===== src/rtl/ir_sequencer.sv =====
// rtl/ir_sequencer.sv - instruction register and step counter closing the decode loop
//
// Holds the instruction register and two-bit step counter that feed the control
// decoder, and acts on the decoder's load/clear/immediate/done controls. Opcode
// and immediate bytes arrive over a valid/ack byte source. A step that needs a
// byte waits while none is offered. A step counter that runs past its last step
// without being cleared is treated as an unknown opcode: it is flagged and the
// instruction register is forced back to the fetch opcode.
//
// Ports:
//   clk            system clock, rising edge
//   reset          synchronous, active-high
//   run            1 = execute, 0 = halt at the next instruction boundary
//   data_in        opcode or immediate byte from the byte source
//   data_valid     data_in holds a valid byte
//   data_ack       byte on data_in consumed this cycle (combinational)
//   rIR_enable     decoder: load the instruction register from data_in
//   counter_clear  decoder: return the step counter to 0
//   data_in_select decoder: this step consumes an immediate byte
//   done           decoder: instruction retires on this step
//   rIR_data       instruction register, to decoder
//   counter        step counter, to decoder
//   stall          waiting on the byte source (combinational)
//   illegal        sticky flag, step counter overran without a clear
//   instr_count    retired instruction count, wraps

module ir_sequencer #(
   parameter int CNT_W = 8
) (
   input  logic             clk,
   input  logic             reset,
   input  logic             run,
   input  logic [7:0]       data_in,
   input  logic             data_valid,
   output logic             data_ack,
   input  logic             rIR_enable,
   input  logic             counter_clear,
   input  logic             data_in_select,
   input  logic             done,
   output logic [7:0]       rIR_data,
   output logic [1:0]       counter,
   output logic             stall,
   output logic             illegal,
   output logic [CNT_W-1:0] instr_count
);

   typedef enum logic {
      IDLE = 1'b0,
      EXEC = 1'b1
   } stateT;

   stateT stateQ;
   stateT stateD;

   logic needByte;
   logic advance;
   logic overrun;

   // State register.
   always_ff @(posedge clk) begin
      if (reset) begin
         stateQ <= IDLE;
      end else begin
         stateQ <= stateD;
      end
   end

   // Next state. Halting only happens on a cycle that actually retires an
   // instruction, so the IR already holds the next opcode when IDLE is entered.
   always_comb begin
      stateD = stateQ;
      case (stateQ)
         IDLE: begin
            if (run) begin
               stateD = EXEC;
            end
         end
         EXEC: begin
            if (advance && done && !run) begin
               stateD = IDLE;
            end
         end
         default: stateD = IDLE;
      endcase
   end

   // Outputs. Loading the IR and taking an immediate share the single byte
   // offered per cycle, so at most one ack is raised.
   always_comb begin
      needByte = rIR_enable | data_in_select;
      advance  = 1'b0;
      stall    = 1'b0;
      data_ack = 1'b0;
      if (!reset && stateQ == EXEC) begin
         advance  = !needByte || data_valid;
         stall    = needByte && !data_valid;
         data_ack = needByte && data_valid;
      end
   end

   // A step past 3 without a clear means the decoder fell into its default case.
   assign overrun = (counter == 2'd3) && !counter_clear;

   always_ff @(posedge clk) begin
      if (reset) begin
         rIR_data    <= 8'h00;
         counter     <= 2'd0;
         illegal     <= 1'b0;
         instr_count <= '0;
      end else if (advance) begin
         if (overrun) begin
            // IR = 00h with counter 0 makes the decoder request a fresh fetch.
            illegal  <= 1'b1;
            rIR_data <= 8'h00;
            counter  <= 2'd0;
         end else begin
            if (rIR_enable) begin
               rIR_data <= data_in;
            end
            counter <= counter_clear ? 2'd0 : counter + 2'd1;
         end
         if (done) begin
            instr_count <= instr_count + CNT_W'(1);
         end
      end
   end

endmodule


===== config.mk =====
export PLATFORM = asap7
export DESIGN_NAME = ir_sequencer
export DESIGN_NICKNAME = d
export VERILOG_FILES = /design/src/rtl/ir_sequencer.sv
export SDC_FILE = /design/constraint.sdc
export NUM_CORES = 1
export LEC_CHECK = 0
export ABC_AREA = 1
export BUFFER_PORTS_ARGS = -buffer_cell BUFx2_ASAP7_75t_R
export CORE_AREA = 1.5 1.5 8.6 9.5
export CORNER = TC
export CTS_BUF_LIST = BUFx4_ASAP7_75t_R BUFx8_ASAP7_75t_R
export CTS_CLUSTER_DIAMETER = 5
export DETAILED_ROUTE_END_ITERATION = 8
export DIE_AREA = 0 0 10.1 11
export HOLD_SLACK_MARGIN = 15.0
export PLACE_DENSITY = 0.5
export SYNTH_ARGS = -nofsm -noshare
export SYNTH_HDL_FRONTEND = slang
export SYNTH_SLANG_ARGS = --single-unit

===== constraint.sdc =====
# times in ps, capacitances in fF
create_clock -name clk -period 250 [get_ports clk]
set_clock_uncertainty 10 [all_clocks]
set_input_delay 25 -clock clk [delete_from_list [all_inputs] [get_ports clk]]
set_output_delay 25 -clock clk [all_outputs]
set_load 0.5 [all_outputs]

==> results of run 1 <==
layout make-up:
type                            count  area, um^2  area share [%]
Inverter                           35        1.66            7.12
Timing Repair Buffer               73        5.44            23.3
Sequential cell                    20        5.83            25.0
Clock buffer                        4       0.481            2.06
Tap cell                           58        1.69            7.25
Multi-Input combinational cell     76        8.24            35.3
cell usage after synthesis (all sizes together):
cell     n
DFFHQN  20
AO22     1
NAND3    3
NOR2     9
NOR3     1
AOI21   16
AND3     3
NAND2   20
OAI21    4
XOR2     1
BUF      2
OR4      8
AND2     2
INV     35
OA211    2
AO21     6
worst max-delay path: stages (launching register included):
cell and delay, ps:
DFFHQNx1 62, INVx2 12, NAND2x1 20, NOR2x2 26
OR4x2 47, BUFx2 21, AOI21x1 11, BUFx2 21
state kept, by name, indices dropped and copies added, names as in the netlist:
register and cells:
instr_count 8, rIR_data 8, counter 2, illegal 1, stateQ 1
power by group through the flow:
stage | combinational, mW | sequential (mW) | clock (mW)
after floorplan | 0.0160 | 0.102 | 0
after global placement | 0.0241 | 0.102 | 0
after detailed placement | 0.0243 | 0.102 | 0
after CTS | 0.0314 | 0.0978 | 0.0663
after global routing | 0.0336 | 0.0979 | 0.0699
final | 0.0316 | 0.0978 | 0.0651
worst max path at each step:
stage                         startpoint  slack, ps             end
after floorplan           instr_count[0]         30  instr_count[6]
after global placement        counter[0]         22     rIR_data[7]
after detailed placement      counter[1]         19     rIR_data[6]
after CTS                     counter[1]          3     rIR_data[0]
after global routing          counter[1]        0.8     rIR_data[0]
final                         counter[1]          9     rIR_data[0]
placed cells by master, fill, tap and decap left out:
cell	synthesis	layout
AND2x2	2	2
NAND2x2	1	1
NOR2x1	7	7
NAND2x1	19	19
AO21x1	6	6
BUFx2	1	69
OAI21x1	4	4
OR4x2	8	8
NOR2x2	2	2
NAND3x1	2	2
DFFHQNx1	20	20
AO22x1	1	1
NOR3x1	1	1
BUFx4	0	3
AND3x1	3	3
NAND3x2	1	1
INVx2	5	5
BUFx6f	1	1
BUFx8	0	1
INVx5	1	1
BUFx3	0	3
XOR2x2	1	1
OA211x2	2	2
INVx1	29	29
AOI21x1	16	16
routing by layer:
| layer | up-vias | wire, um | track usage [%] |
|---|---|---|---|
| M7 | - | 0 | 0 |
| M4 | 15 | 31 | 2.33 |
| M5 | 0 | 9 | 1.15 |
| M1 | 565 | - | - |
| M3 | 58 | 149 | 7.40 |
| M6 | 0 | 0 | 0 |
| M2 | 679 | 150 | 8.74 |
cells by family (layout without fill, tap and decap cells):
| group | count (synthesis) | count (layout) | share of synthesized area, % |
|---|---|---|---|
| AOI/OAI and AO/OA | 29 | 29 | 20.2 |
| xor gates and xnor gates | 1 | 1 | 1.01 |
| DFF | 20 | 20 | 36.6 |
| buffers and inverters | 37 | 112 | 11.8 |
| and+or+nand+nor | 46 | 46 | 30.4 |
metrics by stage:
step | instance area (um^2) | instances | hold slack (ps) | utilization (%)
after floorplan | 16.0 | 133 | 23.8 | -
after global placement | 20.3 | 228 | 41.7 | 36.7
after detailed placement | 20.3 | 228 | 41.7 | 36.7
after CTS | 23.2 | 265 | 21.4 | 41.9
after global routing | 23.3 | 266 | 22.5 | 42.1
final | 23.3 | 266 | 21.2 | 42.1
what timing repair did:
item	4_1_cts	5_1_grt
setup endpoints to repair	0	7
setup buffers	0	1
hold endpoints to repair	14	0
hold buffers	33	0
==> run summary, run 1 <==
Yosys top cell area share -> 36.6%
Int Pwr -> 0.148 mW
CP Class -> reg2reg
n_diodes -> 0
Worst-Skew Late Latency -> 53 ps
P&R area growth vs syn -> 46.3%
Die H -> 11 um
fraction of layout cells with a size suffix above 1 -> 48.1%
clock sinks -> 20
clock slew seen by the registers of the worst setup and hold paths -> 24 ps
largest net degree at the start of global routing -> 15
row count -> 29
cell leakage power -> 21.5 nW
Synth Register Bits -> 20
CP Data Arrival Time -> 272 ps
number of setup violations in the final report -> 0
Worst Hold Path EP -> instr_count[7]
# port buffers -> 36
DRC -> 0
Clock Path Buffers -> 2
Startpoint Class -> register
worst reg2reg path startpoint -> counter[1]
period utilization -> 96.4%
Max IR drop VDD -> 1.83 mV
vias in the first global route -> 1341
unrepaired setup endpoints after global routing -> false
NetSw -> 0.0468 mW
Seq pwr share -> 50.3%
first-pass GRT wire length -> 582 um
Num CTS Buffers -> 3
Max Cap Viol -> 0
Crit Path Max Fanout -> 10
crit path time final -> 241 ps
Post-Route WL -> 341 um
Routed WL per cell -> 1.28 um
status -> finished clean
worst reg2reg endpoint -> rIR_data[0]
gpl congestion -> 0.488
Comb pwr share -> 16.3%
Clock Root Buffer -> BUFx4
final setup TNS -> 0 ps
min-delay worst type -> in2reg
hold path start -> done
Ys Warns -> 1
DRT iter0 DRCs -> 9
core box area -> 55.4 um^2
PwrDens -> 8330 nW/um^2
Post-Syn Nets -> 149
Yosys top cell by area -> DFFHQNx1
Vias per Instance -> 4.95
Boundary Pins -> 37
Final Hold Vio Count -> 0
Mapped Area -> 16.0 um^2
first-pass detailed-route iteration total -> 2
antenna-violating nets left -> 0
Slew @ Worst Pin -> 60.0 ps
slew margin rel. -> 81.3%
register area share after synthesis -> 36.6%
Initial Util -> 28.8%
DP Wirelength -> 272 um
NumNets Final -> 225
Hold Crit Depth -> 5
power consumption -> 0.195 mW
crit path capture type -> register
CTS tree -> built
Synth Instances -> 133
routed vias -> 1317
reg2reg setup slack -> 9 ps
ranking of synthesized cells by area -> DFFHQNx1 (37%), AOI21x1 (12%), NAND2x1 (10%), INVx1 (8.0%), OR4x2 (5.9%)
Die Area -> 111 um^2
r2r worst-path depth -> 7
Resized Gates After CTS -> 0
chip width -> 10.1 um
gr usage total -> 4.00%
share of total power in the clock network -> 33.5%
post-synthesis cell type count -> 22
GRT Residual Overflow -> 0
H-tree Lvls -> 1
Mean Syn Cell Area -> 0.120 um^2
fillcell total -> 291
Max Slew Vio Count -> 0
Peak Freq -> 4150 MHz
switching part of the total power -> 24.0%
dpl ws -> 19.4 ps
setup slack after layout -> 9.11 ps
Data required, critical path -> 282 ps
No activity file was read; power rests on OpenSTA's default activity.
==> run 2, diff against run 1 <==
--- a/config.mk
+++ b/config.mk
@@ -15,6 +15,7 @@
 export DIE_AREA = 0 0 10.1 11
 export HOLD_SLACK_MARGIN = 15.0
 export PLACE_DENSITY = 0.5
+export RECOVER_POWER = 100
 export SYNTH_ARGS = -nofsm -noshare
 export SYNTH_HDL_FRONTEND = slang
 export SYNTH_SLANG_ARGS = --single-unit
==> run 2 against run 1 <==
Wire length unchanged. Non-clock buffer count stayed put. First-iteration DRC count did not move. Clock power about the same. Sequential cell count unchanged.
==> run summary, run 2 (synthesis gave the netlist of run 1 again) <==
status -> finished clean (unchanged)
P&R area growth vs syn -> 46.2% (was 46.3%)
Area after DPL -> 20.3 um^2 (unchanged)
final std cells w/o fill -> 266 (unchanged)
leading cell type in the layout, fill and taps excluded -> BUFx2 (unchanged)
worst hold slack -> 21.2 ps (unchanged)
Worst-Skew Late Latency -> 53 ps (about the same)
Clock Path Buffers -> 2 (unchanged)
Boundary Pins -> 37 (unchanged)
row count -> 29 (unchanged)
crit path time final -> 241 ps (unchanged)
most frequent cells in the layout -> BUFx2 (70), INVx1 (29), DFFHQNx1 (20) (was BUFx2 (69), INVx1 (29), DFFHQNx1 (20))
Data required, critical path -> 282 ps (about the same)
n_diodes -> 0 (unchanged)
vias in the first global route -> 1341 (unchanged)
DRT iter0 DRCs -> 9 (unchanged)
H-tree Lvls -> 1 (unchanged)
fraction of layout cells with a size suffix above 1 -> 48.1% (unchanged)
CP Data Arrival Time -> 272 ps (about the same)
Cells after DPL -> 228 (unchanged)
PwrDens -> 8340 nW/um^2 (was 8330 nW/um^2)
DRC -> 0 (unchanged)
antenna-violating nets left -> 0 (unchanged)
NumNets Final -> 225 (unchanged)
Final Hold Vio Count -> 0 (unchanged)
unrepaired setup endpoints after global routing -> false (unchanged)
final instance area -> 23.3 um^2 (about the same)
crit path capture type -> register (unchanged)
Cell Chain, Critical Path -> INVx2, NAND2x1, NOR2x2, OR4x2, BUFx2, AOI21x1, BUFx2 (unchanged)
Max Cap Viol -> 0 (unchanged)
Clock Root Buffer -> BUFx4 (unchanged)
Max Slew Vio Count -> 0 (unchanged)
largest net degree at the start of global routing -> 15 (unchanged)
gr usage total -> 4.00% (unchanged)
first-pass GRT wire length -> 582 um (unchanged)
Routed WL per cell -> 1.28 um (unchanged)
Initial Util -> 28.8% (unchanged)
routed vias -> 1317 (unchanged)
Peak Freq -> 4150 MHz (unchanged)
fillcell total -> 290 (was 291)
CTS tree -> built (unchanged)
Crit Path Max Fanout -> 10 (unchanged)
Num CTS Buffers -> 3 (unchanged)
critical path's largest stage delay -> 62 ps (about the same)
gpl congestion -> 0.488 (unchanged)
GRT Residual Overflow -> 0 (unchanged)
clock sinks -> 20 (unchanged)
most frequent CP cell -> BUFx2 (unchanged)
power consumption -> 0.195 mW (unchanged)
cell leakage power -> 21.4 nW (was 21.5 nW)
Critical Path Slowest Stage Cell -> DFFHQNx1 (unchanged)
first-pass detailed-route iteration total -> 2 (unchanged)
Vias per Instance -> 4.95 (unchanged)
period utilization -> 96.4% (unchanged)
Slew @ Worst Pin -> 60.0 ps (unchanged)
Startpoint Class -> register (unchanged)
Max IR drop VDD -> 1.83 mV (unchanged)
chip width -> 10.1 um (unchanged)
number of setup violations in the final report -> 0 (unchanged)
final setup TNS -> 0 ps (unchanged)
Die Area -> 111 um^2 (unchanged)
CP Class -> reg2reg (unchanged)
slew margin rel. -> 81.3% (unchanged)
# port buffers -> 36 (unchanged)
DP Wirelength -> 272 um (unchanged)
Largest regs -> instr_count x8, rIR_data x8, counter x2 (unchanged)
min-delay worst type -> in2reg (unchanged)
core box area -> 55.4 um^2 (unchanged)
Die H -> 11 um (unchanged)
clock slew seen by the registers of the worst setup and hold paths -> 24 ps (about the same)
Post-Route WL -> 341 um (unchanged)
run 2: cell count changes in the layout (fill, tap and decap cells not counted):
cell | previous run | this run
BUFx2 | 69 | 70
BUFx3 | 3 | 2
run 2: critical path: cells and delay by family (launching register included):
family                 cells  cell delay [ps]
AND/OR/NAND/NOR            3               92
AO/OA/AOI/OAI              1               11
flip-flops                 1               62
buffers and inverters      3               54
run 2: power breakdown:
group / total, mW / switching, mW / internal, mW
clock network: 0.0651 / 0.0300 / 0.0351
logic: 0.0316 / 0.0158 / 0.0158
registers: 0.0978 / 0.00103 / 0.0968
run 2: final timing paths:
| kind | startpoint | endpoint | slack [ps] | depth (start not counted) |
|---|---|---|---|---|
| worst max-delay path | counter[1] | rIR_data[0] | 9 | 7 |
| worst min-delay path | done | instr_count[7] | 21 | 5 |
| worst min register to register | instr_count[1] | instr_count[1] | 47 | 1 |
| worst max register to register | counter[1] | rIR_data[0] | 9 | 7 |
run 2: repair_timing:
item | in CTS | in global routing
hold buffers | 33 | 0
setup endpoints to repair | 0 | 7
gates resized for setup | 0 | 0
endpoints found under the hold margin | 14 | 0
setup buffers | 0 | 1
run 2: area by class of cell:
type                       count  area (um^2)  share of cell area (%)
multi-input combinational     76         8.24                    35.3
sequential                    20         5.83                    25.0
timing repair buffer          73         5.42                    23.3
tap                           58         1.69                    7.25
inverter                      35         1.66                    7.13
clock buffer                   4        0.481                    2.06
run 2: routing by layer:
metal | wire length (um) | global-route usage (%) | vias up | part of all wire, %
M1 | - | - | 565 | -
M2 | 150 | 8.74 | 679 | 44
M3 | 149 | 7.40 | 58 | 44
M4 | 31 | 2.33 | 15 | 9.1
M5 | 9 | 1.15 | 0 | 2.6
M6 | 0 | 0 | 0 | 0
M7 | 0 | 0 | - | 0
run 2: stage by stage:
| stage | setup WS [ps] | util [%] |
|---|---|---|
| global route | 0.765 | 42.1 |
| finish | 9.11 | 42.1 |
| detailed placement | 19.4 | 36.7 |
| floorplan | 30.0 | - |
| CTS | 3.31 | 41.9 |
| global placement | 22.5 | 36.7 |
==> run 3, diff against run 2 <==
--- a/config.mk
+++ b/config.mk
@@ -6,15 +6,15 @@
 export NUM_CORES = 1
 export LEC_CHECK = 0
 export ABC_AREA = 1
-export BUFFER_PORTS_ARGS = -buffer_cell BUFx2_ASAP7_75t_R
 export CORE_AREA = 1.5 1.5 8.6 9.5
 export CORNER = TC
 export CTS_BUF_LIST = BUFx4_ASAP7_75t_R BUFx8_ASAP7_75t_R
 export CTS_CLUSTER_DIAMETER = 5
 export DETAILED_ROUTE_END_ITERATION = 8
 export DIE_AREA = 0 0 10.1 11
+export DONT_BUFFER_PORTS = 1
 export HOLD_SLACK_MARGIN = 15.0
-export PLACE_DENSITY = 0.5
+export PLACE_DENSITY = 0.44
 export RECOVER_POWER = 100
 export SYNTH_ARGS = -nofsm -noshare
 export SYNTH_HDL_FRONTEND = slang
==> run 3 against run 2 <==
Clock-buffer cell count is 1 lower. Critical endpoint is now rIR_data[4]. Design area shrank 12%. First-iteration DRC count grew to 3.0 times the previous value. Combinational power fell by 21%. Highest routed layer unchanged. Global-route usage rose by 0.12 points.
==> run summary, run 3 (synthesis gave the netlist of run 1 again) <==
status -> finished clean (unchanged)
Routed WL per cell -> 1.53 um (was 1.28 um)
fraction of layout cells with a size suffix above 1 -> 36.2% (was 48.1%)
Max Slew Vio Count -> 0 (unchanged)
# port buffers -> 0 (was 36)
Data required, critical path -> 279 ps (was 282 ps)
Num CTS Buffers -> 3 (unchanged)
antenna-violating nets left -> 0 (unchanged)
crit path capture type -> register (unchanged)
Hold Crit Depth -> 4 (was 5)
gr usage total -> 4.13% (was 4.00%)
Global Route M2 Usage -> 7.75% (was 8.74%)
routed vias -> 1213 (was 1317)
row count -> 29 (unchanged)
CP Class -> reg2reg (unchanged)
Largest regs -> instr_count x8, rIR_data x8, counter x2 (unchanged)
Startpoint Class -> register (unchanged)
final setup TNS -> 0 ps (unchanged)
NumNets Final -> 192 (was 225)
Initial Util -> 28.8% (unchanged)
n_diodes -> 0 (unchanged)
M4 usage -> 2.59% (was 2.33%)
layer with the highest usage -> M3 (was M2)
first-pass GRT wire length -> 577 um (was 582 um)
CP Data Arrival Time -> 268 ps (was 272 ps)
Resized Gates After CTS -> 0 (unchanged)
Post-Route WL -> 355 um (was 341 um)
reg2reg setup slack -> 11 ps (was 9 ps)
DRC -> 0 (unchanged)
PwrDens -> 8450 nW/um^2 (was 8340 nW/um^2)
grt M3 use -> 8.39% (was 7.40%)
Clock Root Buffer -> BUFx4 (unchanged)
Max Cap Viol -> 0 (unchanged)
Worst-Skew Late Latency -> 52 ps (was 53 ps)
leading cell type in the layout, fill and taps excluded -> BUFx2 (unchanged)
DRT iter0 DRCs -> 27 (was 9)
crit path time final -> 239 ps (was 241 ps)
P&R area growth vs syn -> 28.6% (was 46.2%)
GRT Residual Overflow -> 0 (unchanged)
number of setup violations in the final report -> 0 (unchanged)
first-pass detailed-route iteration total -> 3 (was 2)
Worst Hold Path EP -> rIR_data[3] (was instr_count[7])
cell leakage power -> 17.3 nW (was 21.4 nW)
Peak Freq -> 4190 MHz (was 4150 MHz)
DP Wirelength -> 275 um (was 272 um)
CTS tree -> built (unchanged)
Vias per Instance -> 5.23 (was 4.95)
Clock Path Buffers -> 2 (unchanged)
Crit Path Max Fanout -> 9 (was 10)
H-tree Lvls -> 1 (unchanged)
vias in the first global route -> 1210 (was 1341)
Slew @ Worst Pin -> 92.9 ps (was 60.0 ps)
slew margin rel. -> 71.0% (was 81.3%)
largest net degree at the start of global routing -> 16 (was 15)
Die H -> 11 um (unchanged)
Boundary Pins -> 37 (unchanged)
unrepaired setup endpoints after global routing -> false (unchanged)
gpl congestion -> 0.492 (was 0.488)
clock sinks -> 20 (unchanged)
most frequent cells in the layout -> BUFx2 (38), INVx1 (31), DFFHQNx1 (20) (was BUFx2 (70), INVx1 (29), DFFHQNx1 (20))
clock slew seen by the registers of the worst setup and hold paths -> 23 ps (was 24 ps)
hold path start -> rIR_enable (was done)
core box area -> 55.4 um^2 (unchanged)
worst hold slack -> 13.3 ps (was 21.2 ps)
worst reg2reg endpoint -> rIR_data[4] (was rIR_data[0])
Max IR drop VDD -> 1.72 mV (was 1.83 mV)
chip width -> 10.1 um (unchanged)
period utilization -> 95.5% (was 96.4%)
worst reg2reg path startpoint -> counter[0] (was counter[1])
Die Area -> 111 um^2 (unchanged)
min-delay worst type -> in2reg (unchanged)
fillcell total -> 306 (was 290)
r2r worst-path depth -> 7 (unchanged)
Final Hold Vio Count -> 0 (unchanged)
[run 3: cell type report]
type	count	area, um^2	share of cell area (%)
Timing Repair Buffer	40	2.95	14.4
Multi-Input combinational cell	76	8.11	39.5
Clock buffer	3	0.306	1.49
Inverter	35	1.63	7.96
Tap cell	58	1.69	8.24
Sequential cell	20	5.83	28.4
[run 3: through the flow]
stage	instance area (um^2)	util (%)	setup slack, ps	power [mW]	std cells
floorplan	16.0	-	30.0	0.118	133
global placement	17.7	31.9	25.2	0.117	192
detailed placement	17.7	31.9	24.7	0.117	192
CTS	20.7	37.4	13.2	0.176	232
global route	20.5	37.0	3.91	0.179	232
finish	20.5	37.0	11.3	0.173	232
[run 3: worst max path at each step]
stage                     slack, ps              to  cells past startpoint           start
after floorplan                  30  instr_count[6]                      7  instr_count[0]
after global placement           25  instr_count[1]                      6          stateQ
after detailed placement         25     rIR_data[4]                      6          stateQ
after CTS                        13     rIR_data[4]                      7      counter[0]
after global routing              4     rIR_data[4]                      7      counter[1]
final                            11     rIR_data[4]                      7      counter[0]
[run 3: routing by layer]
metal  share of wire (%)  vias to the layer above  routed length, um
M1                     -                      499                  -
M2                    35                      636                124
M3                    48                       55                170
M4                    12                       23                 42
M5                   5.1                        0                 18
M6                     0                        0                  0
M7                     0                        -                  0
[run 3: power breakdown]
| group | total [mW] | leakage (nW) | switching, mW | internal, mW |
|---|---|---|---|---|
| sequential | 0.0978 | 4.40 | 0.00103 | 0.0968 |
| combinational | 0.0249 | 12.6 | 0.0136 | 0.0114 |
| clock | 0.0506 | 0.358 | 0.0286 | 0.0219 |
[run 3: worst max-delay path, cell delays in order, from the launching register on]
cell,delay (ps)
DFFHQNx1,57
INVx2,15
NAND2x1,24
NOR2x2,15
BUFx3,26
OR4x2,44
BUFx2,21
AOI21x1,11
[run 3: repair_timing]
item	CTS	global route
hold endpoints to repair	20	0
setup buffers	0	0
hold buffers	37	0
